File: src/rtl/riscv_alu_tag_pipe.sv
// -----------------------------------------------------------------------------
// riscv_alu_tag_pipe
// Registered tag-propagation ALU with a one-stage valid/ready pipeline.
// Computes the destination tag from two source tags and the propagation mode,
// applies a tag-check policy, and keeps a sticky violation flag.
//
// Optional feature macro: TAG_PROP_STATS_EN
//   defined   -> saturating write/violation counters on stat_*_o
//   undefined -> stat_*_o tied to 0, no counter flops
//
// Ports:
//   clk, rst_n        clock, synchronous active-low reset
//   valid_i/ready_o   input beat handshake (ready_o is combinational)
//   operator_i        propagation mode
//   operand_a_i/_b_i  source tags
//   check_en_i        enable policy check for this beat
//   check_mask_i      forbidden tag bits
//   valid_o/ready_i   output beat handshake
//   result_o          destination tag
//   rf_enable_tag_o   tag register file write enable
//   tag_exc_o         policy violation on the output beat
//   exc_sticky_o      sticky violation flag
//   clear_sticky_i    clears sticky flag (and statistics counters)
//   stat_writes_o     tag write count
//   stat_viol_o       violation count
// -----------------------------------------------------------------------------
module riscv_alu_tag_pipe #(
    parameter int unsigned TAG_WIDTH  = 32,
    parameter int unsigned MODE_WIDTH = 3,
    parameter int unsigned CNT_WIDTH  = 16
) (
    input  logic                  clk,
    input  logic                  rst_n,
    input  logic                  valid_i,
    output logic                  ready_o,
    input  logic [MODE_WIDTH-1:0] operator_i,
    input  logic [TAG_WIDTH-1:0]  operand_a_i,
    input  logic [TAG_WIDTH-1:0]  operand_b_i,
    input  logic                  check_en_i,
    input  logic [TAG_WIDTH-1:0]  check_mask_i,
    output logic                  valid_o,
    input  logic                  ready_i,
    output logic [TAG_WIDTH-1:0]  result_o,
    output logic                  rf_enable_tag_o,
    output logic                  tag_exc_o,
    output logic                  exc_sticky_o,
    input  logic                  clear_sticky_i,
    output logic [CNT_WIDTH-1:0]  stat_writes_o,
    output logic [CNT_WIDTH-1:0]  stat_viol_o
);

    localparam logic [MODE_WIDTH-1:0] MODE_OLD    = MODE_WIDTH'(0);
    localparam logic [MODE_WIDTH-1:0] MODE_AND    = MODE_WIDTH'(1);
    localparam logic [MODE_WIDTH-1:0] MODE_OR     = MODE_WIDTH'(2);
    localparam logic [MODE_WIDTH-1:0] MODE_CLEAR  = MODE_WIDTH'(3);
    localparam logic [MODE_WIDTH-1:0] MODE_XOR    = MODE_WIDTH'(4);
    localparam logic [MODE_WIDTH-1:0] MODE_SET    = MODE_WIDTH'(5);
    localparam logic [MODE_WIDTH-1:0] MODE_PASS_A = MODE_WIDTH'(6);
    localparam logic [MODE_WIDTH-1:0] MODE_PASS_B = MODE_WIDTH'(7);

    // Combinational ALU result for the beat presented at the input
    logic [TAG_WIDTH-1:0] res_c;
    logic                 wen_c;
    logic                 exc_c;

    // Output stage registers
    logic                 valid_q,  valid_d;
    logic [TAG_WIDTH-1:0] result_q, result_d;
    logic                 wen_q,    wen_d;
    logic                 exc_q,    exc_d;
    logic                 sticky_q, sticky_d;

    logic accept;
    logic out_hs;

    // Mode decode; unknown codes behave like OLD (no write)
    always_comb begin
        res_c = '0;
        wen_c = 1'b1;
        case (operator_i)
            MODE_OLD:    wen_c = 1'b0;
            MODE_AND:    res_c = operand_a_i & operand_b_i;
            MODE_OR:     res_c = operand_a_i | operand_b_i;
            MODE_CLEAR:  res_c = '0;
            MODE_XOR:    res_c = operand_a_i ^ operand_b_i;
            MODE_SET:    res_c = '1;
            MODE_PASS_A: res_c = operand_a_i;
            MODE_PASS_B: res_c = operand_b_i;
            default:     wen_c = 1'b0;
        endcase
        exc_c = check_en_i && wen_c && ((res_c & check_mask_i) != '0);
    end

    // Handshake
    assign ready_o = !valid_q || ready_i;
    assign accept  = valid_i && ready_o;
    assign out_hs  = valid_q && ready_i;

    // Next state of the output stage and sticky flag
    always_comb begin
        valid_d  = valid_q;
        result_d = result_q;
        wen_d    = wen_q;
        exc_d    = exc_q;
        sticky_d = sticky_q;

        if (accept) begin
            valid_d  = 1'b1;
            result_d = res_c;
            wen_d    = wen_c;
            exc_d    = exc_c;
        end else if (ready_i) begin
            // Beat drained with nothing behind it: return outputs to idle
            valid_d  = 1'b0;
            result_d = '0;
            wen_d    = 1'b0;
            exc_d    = 1'b0;
        end

        // Set has priority over clear
        if (clear_sticky_i) begin
            sticky_d = 1'b0;
        end
        if (out_hs && exc_q) begin
            sticky_d = 1'b1;
        end
    end

    always_ff @(posedge clk) begin
        if (!rst_n) begin
            valid_q  <= 1'b0;
            result_q <= '0;
            wen_q    <= 1'b0;
            exc_q    <= 1'b0;
            sticky_q <= 1'b0;
        end else begin
            valid_q  <= valid_d;
            result_q <= result_d;
            wen_q    <= wen_d;
            exc_q    <= exc_d;
            sticky_q <= sticky_d;
        end
    end

    assign valid_o         = valid_q;
    assign result_o        = result_q;
    assign rf_enable_tag_o = wen_q;
    assign tag_exc_o       = exc_q;
    assign exc_sticky_o    = sticky_q;

`ifdef TAG_PROP_STATS_EN
    logic [CNT_WIDTH-1:0] writes_q, writes_d;
    logic [CNT_WIDTH-1:0] viol_q,   viol_d;

    // Saturating counters; an increment in the clearing cycle restarts at 1
    always_comb begin
        writes_d = writes_q;
        viol_d   = viol_q;

        if (out_hs && wen_q) begin
            if (clear_sticky_i) begin
                writes_d = CNT_WIDTH'(1);
            end else if (writes_q != '1) begin
                writes_d = writes_q + CNT_WIDTH'(1);
            end
        end else if (clear_sticky_i) begin
            writes_d = '0;
        end

        if (out_hs && exc_q) begin
            if (clear_sticky_i) begin
                viol_d = CNT_WIDTH'(1);
            end else if (viol_q != '1) begin
                viol_d = viol_q + CNT_WIDTH'(1);
            end
        end else if (clear_sticky_i) begin
            viol_d = '0;
        end
    end

    always_ff @(posedge clk) begin
        if (!rst_n) begin
            writes_q <= '0;
            viol_q   <= '0;
        end else begin
            writes_q <= writes_d;
            viol_q   <= viol_d;
        end
    end

    assign stat_writes_o = writes_q;
    assign stat_viol_o   = viol_q;
`else
    assign stat_writes_o = '0;
    assign stat_viol_o   = '0;
`endif

endmodule

File: config.mk
export PLATFORM = asap7
export DESIGN_NAME = riscv_alu_tag_pipe
export DESIGN_NICKNAME = d
export VERILOG_FILES = /design/src/rtl/riscv_alu_tag_pipe.sv
export SDC_FILE = /design/constraint.sdc
export NUM_CORES = 1
export LEC_CHECK = 0
export BUFFER_PORTS_ARGS = -buffer_cell BUFx2_ASAP7_75t_R
export CELL_PAD_IN_SITES_DETAIL_PLACEMENT = 2
export CELL_PAD_IN_SITES_GLOBAL_PLACEMENT = 2
export CORE_ASPECT_RATIO = 1.1
export CORE_MARGIN = 1
export CORE_UTILIZATION = 30
export CORNER = BC
export DETAILED_ROUTE_END_ITERATION = 10
export GPL_TIMING_DRIVEN = 1
export PLACE_DENSITY = 0.89
export SYNTH_ARGS = -nofsm -noshare
export SYNTH_HDL_FRONTEND = slang
export SYNTH_SLANG_ARGS = --single-unit
File: constraint.sdc
# times in ps, capacitances in fF
create_clock -name clk -period 490 [get_ports clk]
set_clock_uncertainty 5 [all_clocks]
set_input_delay 0 -clock clk [delete_from_list [all_inputs] [get_ports clk]]
set_output_delay 0 -clock clk [all_outputs]
set_load 2 [all_outputs]
# After elaboration in Yosys (flattened, before gate mapping)
# Index checks and enable logic that the tools add are counted.
# word_totals
reg_bits,36
inputBits,105
output_inout_bits,69
word_cells,36
# op_classes
eq_ne,6
mux,10
n_bitwise,4
n_reduce_logical,11
# op_table
cell,count
$pmux W32 S6,1
$and A32 B32 Y32,2
$mux W32,2
$or A32 B32 Y32,1
$reduce_bool A32 Y1,1
$xor A32 B32 Y32,1
$eq A3 B3 Y1 const B,4
$mux W1,7
$logic_and A1 B1 Y1,5
$reduce_bool A2 Y1,2
$eq A3 B1 Y1 const B,1
$eq A3 B2 Y1 const B,1
$logic_not A3 Y1,1
$logic_not A1 Y1,1
$logic_or A1 B1 Y1,1

# Longest topological paths before layout
# Gate-level depths: netlist (run 1).
# depth
word_depth,6
mapped_depth,9
ltp_nobuf,7

# Least setup slack after synthesis (run 1)
# OpenSTA, ideal clock, no wires.
# synth_path
kind,input -> register
start,input operator_i[2]
end,"register exc_q, in the netlist tag_exc_o"
setup_time_ps,9.2
arrival_ps,176.3
t_required_ps,475.8
setup_slack_ps,299.5
stages,8
n_path_buf,2
cell_sequence,BUFx2 -> BUFx2 -> OR3x1 -> AND4x1 -> AO33x2 -> OR4x1 -> OR4x1 -> AO32x1
# synth_between
elab_chain_len,6
elab_cells_between_ends,14
classes_between,6 x eq/ne; 3 x mux; 1 x bitwise; 4 x reduce/logical
# synth_lines
item,line,text
"start, declared",36,"input logic [MODE_WIDTH-1:0] operator_i,"
$eq A3 B3 Y1 (tied with other cells),80,case (operator_i)
$pmux W32 S6,80,
$and A32 B32 Y32,91,exc_c = check_en_i && wen_c && ((res_c & check_mask_i) != '0);
$reduce_bool A32 Y1,91,
$logic_and A1 B1 Y1 *,91,
$mux W1 *,107,if (accept) begin
"end signal, assigned",134,exc_q <= 1'b0;
"end signal, assigned",140,exc_q <= exc_d;
"end, declared",70,"logic exc_q, exc_d;"
# Every way passes the cells marked *; elsewhere a longest branch is shown, timed or not.
# A chain may end at the register's enable or synchronous reset.

# Worst setup path in the final report (run 1)
# layout_path
start,input operator_i[1]
end,"register exc_q, in the netlist tag_exc_o"
# Same word-level chain as after synthesis.

==> results of run 1 <==
==> worst paths after layout <==
check,to,cells past startpoint,startpoint
setup / recovery,tag_exc_o$_SDFFE_PN0P_,9,operator_i[1]
hold reg to reg,tag_exc_o$_SDFFE_PN0P_,2,tag_exc_o$_SDFFE_PN0P_
hold / removal,result_o[23]$_SDFFE_PN0P_,4,operand_b_i[23]
setup reg to reg,result_o[1]$_SDFFE_PN0P_,5,valid_o$_SDFFE_PN0P_
==> kinds of logic (layout without fill, tap and decap cells) <==
logic type	after synthesis	in the layout	share of synthesized area [%]
AND/OR/NAND/NOR	272	272	43.3
buffers and inverters	155	250	16.4
AO/OA/AOI/OAI	116	116	21.9
flip-flops	36	36	18.3
other	1	32	0.0764
==> placed cells by master, fill, tap and decap left out <==
master    instances
AND2x2            3
AND3x1           34
AND4x1           32
AO21x1            1
AO32x1            2
AO33x2           16
BUFx2           167
BUFx3             3
BUFx4             5
BUFx4f            2
DFFHQNx1         36
INVx1            71
INVx2             1
INVx3             1
NAND2x1          33
NOR2x1            2
OA21x2           97
OR2x2             2
OR3x1           129
OR4x1            37
TIELOx1          32
==> sequential cells by signal (all words and copies together), names as in the netlist <==
name,flops
exc_sticky_o,1
result_o,32
rf_enable_tag_o,1
tag_exc_o,1
valid_o,1
==> critical path, delay by kind of cell <==
kind	cells	cell delay, ps
buffers and inverters	3	127
and+or+nand+nor	4	105
AOI/OAI and AO/OA	2	51
==> per-stage QoR <==
step | worst slack, ps | hold slack (ps) | std cells
global placement | 187 | 14.3 | 778
finish | 230 | 1.91 | 812
global route | 221 | 0.0247 | 812
CTS | 238 | 0.00747 | 810
detailed placement | 185 | 14.7 | 778
floorplan | 300 | 0.596 | 611
==> layout make-up <==
type	count	area [um^2]	share of cell area, %
Timing Repair Buffer	170	12.4	18.1
Multi-Input combinational cell	388	37.4	54.3
Clock inverter	1	0.0729	0.106
Tie cell	32	1.40	2.04
Inverter	72	3.16	4.60
Tap cell	106	3.09	4.50
Clock buffer	7	0.744	1.08
Sequential cell	36	10.5	15.3
==> power breakdown <==
group          internal [mW]  total, mW  switching [mW]  leakage [nW]
Clock                 0.0353     0.0749          0.0396         0.603
Combinational         0.0835      0.167          0.0836          39.0
Sequential             0.120      0.124         0.00404          5.86
Total                  0.239      0.366           0.127          45.5
==> what timing repair did <==
| action | CTS | global route |
|---|---|---|
| hold buffers | 24 | 2 |
| endpoints found under the hold margin | 20 | 2 |
| gates resized for setup | 0 | 0 |
==> routing by layer <==
metal  vias to the layer above  wire length (um)  part of all wire, %  GRT usage, %
M4                         109               165                  8.4          3.00
M3                         329               936                   48          19.1
M5                           0               106                  5.4          2.98
M6                           0                 0                    0             0
M1                        2270                 -                    -             -
M7                           -                 0                    0             0
M2                        3135               754                   38          20.0
==> flow_metrics.env, run 1 <==
export IMPL_status="finished, final reports clean"
export IMPL_vias=5843
export IMPL_dpl_hpwl_um=1470
export IMPL_grt_util_all_layers_pct=9.27
export IMPL_drt_iter0_drc=213
export IMPL_wl_per_cell_um=2.42
export IMPL_maxSlewHeadroom_pct=37.6
export IMPL_globalplace_congestion=0.595
export IMPL_cp_common_cell="OR4x1"
export IMPL_yosysWarnings=1
export IMPL_placed_area_um2=66.0
export IMPL_routed_wl_um=1960
export IMPL_grt_pass1_wl_um=2980
export IMPL_power_density_nw_per_um2=5320
export IMPL_clock_sinks=36
export IMPL_cap_violations=0
export IMPL_cts_buffer_depth=2
export IMPL_cp_arrival_ps=297
export IMPL_post_route_period_util_pct=53.1
export IMPL_ys_top_cells_by_count="129 x OR3x1, 97 x OA21x2, 78 x BUFx2"
export IMPL_port_buffers=141
export IMPL_fin_util_pct=36.6
export IMPL_vdd_drop_max_v=0.00132
export IMPL_cp_slowest_stage_delay_ps=62
export IMPL_synth_top_area_share_pct=19.7
export IMPL_postCtsSetupBuffers=0
export IMPL_ios=174
export IMPL_vias_per_cell=7.20
export IMPL_antenna_cells=0
export IMPL_tritoncts="done"
export IMPL_area_growth_pct=20.1
export IMPL_cts_inserted_buffers=5
export IMPL_critical_path_class="input port to flop"
export IMPL_crit_path_max_fanout=67
export IMPL_finalHoldViolCount=0
export IMPL_synthCells=580
export IMPL_start_kind="input port"
export IMPL_num_rows=53
export IMPL_num_nets_final=810
export IMPL_tns_ps=0
export IMPL_core_area_um2=188
export IMPL_worstSkewPairLatency_ps=42
export IMPL_synth_seq_cells=36
export IMPL_final_layout_size_suffix_gt1_share_pct=42.1
export IMPL_cp_end_kind="flop"
export IMPL_htree_num_levels=2
export IMPL_fillers=1288
export IMPL_synthArstFlopShare_pct=0
export IMPL_max_freq_mhz=3840
export IMPL_die_w_um=15.2
export IMPL_grt_pass1_vias=5817
export IMPL_route_detailed_drc=0
export IMPL_power_uw=366
export IMPL_hold_path_class="input port to flop"
export IMPL_dieHeight_um=16.5
export IMPL_synth_cell_types=20
export IMPL_leakage_nw=45.5
export IMPL_fin_area_um2=68.8
export IMPL_syn_area_um2=57.3
export IMPL_critPathRequiredTime_ps=527
export IMPL_rsz0062_at_grt="no"
export IMPL_slowest_stage="INVx2"
export IMPL_ys_flop_type="DFFHQNx1"
export IMPL_initial_core_util_pct=30.5
export IMPL_die_area_um2=250
export IMPL_final_antenna_net_count=0
export IMPL_period_needed_ps=260
export IMPL_globalRoute_totalOverflow=0
export IMPL_drv_slew=0
export IMPL_grt_max_degree=68
export IMPL_synth_seq_area_share_pct=18.3
export IMPL_syn_area_per_cell_um2=0.0987
export IMPL_crit_chain="BUFx2 > BUFx3 > INVx2 > OR4x1 > AND4x1 > AO33x2 > OR4x1 > OR4x1 > AO32x1"
export IMPL_reg2reg_slack_ps=243
export IMPL_clock_root_buffer="BUFx4"
export IMPL_synth_top_area_cell="OR3x1"
export IMPL_synth_area_leaders="OR3x1 20%, DFFHQNx1 18%, OA21x2 17%"
export IMPL_worst_slew_pin_transition_ps=200
export IMPL_setup_viol=0
export IMPL_synth_most_common_cell="OR3x1"
export IMPL_cts_clk_slew_worst_paths_ps=17
export IMPL_dr_pass1_iters=4
(Power assumes the default switching activity.)
==> run 2: changes to the inputs <==
Settings changed: CORE_UTILIZATION 30 to 26, PLACE_DENSITY 0.89 to 0.83.
Clock period 490 ps to 212 ps, I/O delays scaled along.
==> flow_metrics.env, run 2 (same netlist as run 1, synthesis figures left out) <==
export IMPL_status="finished, final reports clean"
export IMPL_dieHeight_um=17.6
export IMPL_cap_violations=0
export IMPL_hold_path_class="input port to flop"
export IMPL_r2r_start="valid_o$_SDFFE_PN0P_"
export IMPL_ios=174
export IMPL_clock_sinks=36
export IMPL_dr_pass1_iters=4
export IMPL_htree_num_levels=2
export IMPL_globalRoute_totalOverflow=0
export IMPL_vias_per_cell=6.88
export IMPL_reg2reg_slack_ps=19
export IMPL_num_rows=57
export IMPL_routed_wl_um=1980
export IMPL_port_buffers=141
export IMPL_postCtsResizedCells=0
export IMPL_vdd_drop_max_v=0.00366
export IMPL_whs_path_depth=4
export IMPL_die_w_um=16.2
export IMPL_drt_iter0_drc=139
export IMPL_clock_root_buffer="BUFx4"
export IMPL_power_density_nw_per_um2=12800
export IMPL_grt_pass1_vias=5874
export IMPL_crit_path_max_fanout=12
export IMPL_internal_power_uw=638
export IMPL_tns_ps=0
export IMPL_fillers=1477
export IMPL_grt_pass1_wl_um=2960
export IMPL_globalplace_congestion=0.544
export IMPL_worst_slew_pin_transition_ps=72.3
export IMPL_vias=5856
export IMPL_placed_area_um2=69.5
export IMPL_critical_path_class="flop to flop"
export IMPL_initial_core_util_pct=26.4
export IMPL_wl_per_cell_um=2.33
export IMPL_worstReg2RegEnd="result_o[9]$_SDFFE_PN0P_"
export IMPL_grt_util_all_layers_pct=8.18
export IMPL_finalHoldViolCount=0
export IMPL_drv_slew=0
export IMPL_fin_area_um2=73.1
export IMPL_power_uw=933
export IMPL_p_comb_share_pct=43.6
export IMPL_final_cell_mix="173 x BUFx2, 129 x OR3x1, 97 x OA21x2"
export IMPL_setup_viol=0
export IMPL_switching_share_pct=31.6
export IMPL_worstSkewPairLatency_ps=42
export IMPL_final_common_cell="BUFx2"
export IMPL_maxSlewHeadroom_pct=77.4
export IMPL_core_area_um2=217
export IMPL_tritoncts="done"
export IMPL_start_kind="flop"
export IMPL_r2r_cells=8
export IMPL_cp_end_kind="flop"
export IMPL_rsz0062_at_grt="no"
export IMPL_cts_inserted_buffers=5
export IMPL_p_clk_share_pct=25.7
export IMPL_ctsHoldBuffers=29
export IMPL_die_area_um2=284
export IMPL_period_needed_ps=193
export IMPL_seqPwrFrac_pct=30.7
export IMPL_antenna_cells=0
export IMPL_cts_clk_slew_worst_paths_ps=17
export IMPL_route_detailed_drc=0
export IMPL_fin_ws_ps=18.7
export IMPL_final_layout_size_suffix_gt1_share_pct=44.5
export IMPL_power_switching_uw=295
export IMPL_area_growth_pct=27.6
export IMPL_cts_buffer_depth=2
export IMPL_leakage_nw=49.4
export IMPL_dpl_hpwl_um=1590
export IMPL_hold_path_end="result_o[13]$_SDFFE_PN0P_"
export IMPL_pre_cts_ws_ps=-10.2
export IMPL_num_nets_final=842
export IMPL_cp_arrival_ps=224
export IMPL_final_antenna_net_count=0
export IMPL_critPathRequiredTime_ps=242
export IMPL_post_route_period_util_pct=91.2
export IMPL_grt_max_degree=37
export IMPL_largest_register_ffs=32
export IMPL_worstHoldStart="operand_b_i[13]"
export IMPL_max_freq_mhz=5170
export IMPL_postCtsSetupBuffers=0
==> run 2: changes by cell type in the layout (fill, tap and decap cells not counted), sizes merged <==
cell / change
INV: -1
BUF: +32
==> run 2: how the worst max path moves through the flow <==
stage,slack (ps),endpoint,start
after floorplan,22,tag_exc_o$_SDFFE_PN0P_,operator_i[2]
after CTS,20,result_o[9]$_SDFFE_PN0P_,valid_o$_SDFFE_PN0P_
after detailed placement,-10,tag_exc_o$_SDFFE_PN0P_,operator_i[0]
after global routing,14,result_o[9]$_SDFFE_PN0P_,valid_o$_SDFFE_PN0P_
final,19,result_o[9]$_SDFFE_PN0P_,valid_o$_SDFFE_PN0P_
after global placement,-6,tag_exc_o$_SDFFE_PN0P_,operator_i[0]
==> run 2: cell type report <==
| cell class | count | area, um^2 | share of cell area [%] |
|---|---|---|---|
| tie cells | 32 | 1.40 | 1.92 |
| flip-flops and latches | 36 | 10.5 | 14.4 |
| well taps | 114 | 3.32 | 4.55 |
| inverters | 72 | 3.16 | 4.33 |
| multi-input cells | 388 | 37.4 | 51.1 |
| repair buffers | 202 | 16.1 | 22.1 |
| clock buffers | 7 | 1.18 | 1.62 |
==> run 2: layer usage <==
layer / track usage (%) / vias to the layer above / wire length [um]
M5: 3.28 / 0 / 138
M4: 3.04 / 121 / 174
M7: 0 / - / 0
M1: - / 2333 / -
M6: 0 / 0 / 0
M2: 17.6 / 3080 / 767
M3: 16.0 / 322 / 900
==> run 2: through the flow <==
stage	cells	util [%]	hold slack, ps
2_1_floorplan	611	-	0.596
3_5_place_dp	812	32.1	15.1
3_3_place_gp	812	32.1	14.7
4_1_cts	848	33.6	0.0664
5_1_grt	851	33.7	0.398
6_report	851	33.7	0.634
==> run 2: power by group through the flow <==
stage | Sequential (mW) | Clock (mW) | Combinational, mW
floorplan | 0.294 | 0 | 0.283
global placement | 0.296 | 0 | 0.391
detailed placement | 0.296 | 0 | 0.395
CTS | 0.287 | 0.242 | 0.407
global route | 0.288 | 0.251 | 0.425
finish | 0.287 | 0.240 | 0.407
==> run 2: critical path, cell delays in order (launching register included) <==
cell and delay (ps):
DFFHQNx1 41, NOR2x1 12, INVx1 11, AND2x2 31, BUFx3 27, OR3x1 23
INVx1 7, OA21x2 15, BUFx2 13
==> run 3: changes to the inputs <==
Settings changed: CELL_PAD_IN_SITES_DETAIL_PLACEMENT 2 to 0, CELL_PAD_IN_SITES_GLOBAL_PLACEMENT 2 to 1, CORE_UTILIZATION 26 to 30, PLACE_DENSITY 0.83 to 0.76.
==> flow_metrics.env, run 3 (same netlist as run 1, synthesis figures left out) <==
export IMPL_status="finished, final reports clean"
export IMPL_period_needed_ps=184
export IMPL_initial_core_util_pct=30.5
export IMPL_place_inst=800
export IMPL_maxSlewHeadroom_pct=78.2
export IMPL_critPathTopFamily="simple AND/OR/NAND/NOR gates"
export IMPL_finalHoldViolCount=0
export IMPL_drv_slew=0
export IMPL_wl_per_cell_um=2.12
export IMPL_vias_per_cell=6.96
export IMPL_slowest_stage="DFFHQNx1"
export IMPL_globalRoute_totalOverflow=0
export IMPL_htree_num_levels=2
export IMPL_cp_slowest_stage_delay_ps=42
export IMPL_die_w_um=15.2
export IMPL_final_layout_size_suffix_gt1_share_pct=43.7
export IMPL_setup_viol=0
export IMPL_num_rows=53
export IMPL_final_antenna_net_count=0
export IMPL_rsz0062_at_grt="no"
export IMPL_drt_iter0_drc=136
export IMPL_globalplace_congestion=0.576
export IMPL_largest_register_ffs=32
export IMPL_crit_path_max_fanout=33
export IMPL_max_freq_mhz=5420
export IMPL_final_common_cell="BUFx2"
export IMPL_hold_path_class="input port to flop"
export IMPL_final_cell_mix="168 x BUFx2, 129 x OR3x1, 97 x OA21x2"
export IMPL_leakage_nw=48.6
export IMPL_critPathRequiredTime_ps=241
export IMPL_clock_sinks=36
export IMPL_cts_clk_slew_worst_paths_ps=16
export IMPL_cp_end_kind="flop"
export IMPL_cap_violations=0
export IMPL_power_density_nw_per_um2=12000
export IMPL_grt_pass1_vias=5256
export IMPL_power_uw=860
export IMPL_die_area_um2=250
export IMPL_worst_slew_pin_transition_ps=69.8
export IMPL_critical_path_class="flop to flop"
export IMPL_grt_util_all_layers_pct=8.22
export IMPL_dieHeight_um=16.5
export IMPL_cts_inserted_buffers=5
export IMPL_clock_root_buffer="BUFx4"
export IMPL_grt_pass1_wl_um=2620
export IMPL_crit_chain="NOR2x1 > INVx1 > AND2x2 > BUFx6f > AND3x1 > OA21x2 > BUFx2"
export IMPL_cts_buffer_depth=2
export IMPL_num_nets_final=832
export IMPL_port_buffers=141
export IMPL_route_detailed_drc=0
export IMPL_core_area_um2=188
export IMPL_vias=5796
export IMPL_area_growth_pct=25.1
export IMPL_routed_wl_um=1770
export IMPL_vdd_drop_max_v=0.00374
export IMPL_antenna_cells=0
export IMPL_dr_pass1_iters=6
export IMPL_cp_arrival_ps=214
export IMPL_post_route_period_util_pct=87.0
export IMPL_grt_max_degree=42
export IMPL_tritoncts="done"
export IMPL_path_buf_inv=3
export IMPL_ios=174
export IMPL_instances_no_fill=833
export IMPL_worstSkewPairLatency_ps=41
export IMPL_postCtsResizedCells=0
export IMPL_start_kind="flop"
export IMPL_dpl_hpwl_um=1380
run 3: timing repair:
item / in CTS / in global routing
setup buffers: 0 / 0
hold endpoints to repair: 25 / 0
hold buffers: 26 / 0
run 3: worst min-delay path, stage by stage:
cell	delay, ps
BUFx2	14
OA21x2	18
AND3x1	11
OA21x2	16
run 3: stage by stage:
stage	instance area (um^2)	setup TNS [ps]	worst slack, ps	utilization, %	hold slack (ps)
after floorplan	58.6	0	21.5	-	0.596
after global placement	68.9	-1.85	-1.85	36.7	14.7
after detailed placement	68.9	-4.04	-4.04	36.7	15.1
after CTS	71.6	0	31.8	38.1	0.295
after global routing	71.6	0	25.2	38.1	0.744
final	71.6	0	27.6	38.1	1.46
run 3: where the power goes:
part	total, mW	leakage [nW]	switching, mW	internal (mW)
Sequential	0.287	5.86	0.00922	0.278
Combinational	0.398	42.1	0.193	0.205
Clock	0.175	0.652	0.0811	0.0942
Total	0.860	48.6	0.283	0.577
run 3: area by class of cell:
| class | count | area, um^2 |
|---|---|---|
| fillers | 1112 | 116 |
| repair buffers | 192 | 15.3 |
| clock buffers | 7 | 0.816 |
| well taps | 106 | 3.09 |
| flip-flops and latches | 36 | 10.5 |
| tie cells | 32 | 1.40 |
| multi-input cells | 388 | 37.4 |
| inverters | 72 | 3.16 |
run 3: final timing paths:
| kind | slack [ps] | depth (start not counted) | to | start |
|---|---|---|---|---|
| worst max register to register | 28 | 7 | result_o[7]$_SDFFE_PN0P_ | valid_o$_SDFFE_PN0P_ |
| worst min register to register | 51 | 3 | result_o[16]$_SDFFE_PN0P_ | result_o[16]$_SDFFE_PN0P_ |
| worst min-delay path | 1 | 4 | result_o[16]$_SDFFE_PN0P_ | operand_b_i[16] |
| worst max-delay path | 28 | 7 | result_o[7]$_SDFFE_PN0P_ | valid_o$_SDFFE_PN0P_ |
run 3: metal layers:
| layer | wire length (um) | vias to the layer above | GRT usage (%) | share of wire [%] |
|---|---|---|---|---|
| M1 | - | 2313 | - | - |
| M2 | 706 | 2987 | 19.2 | 40 |
| M3 | 789 | 380 | 15.4 | 45 |
| M4 | 159 | 116 | 2.52 | 9.0 |
| M5 | 114 | 0 | 3.19 | 6.4 |
| M6 | 0 | 0 | 0 | 0 |
| M7 | 0 | - | 0 | 0 |
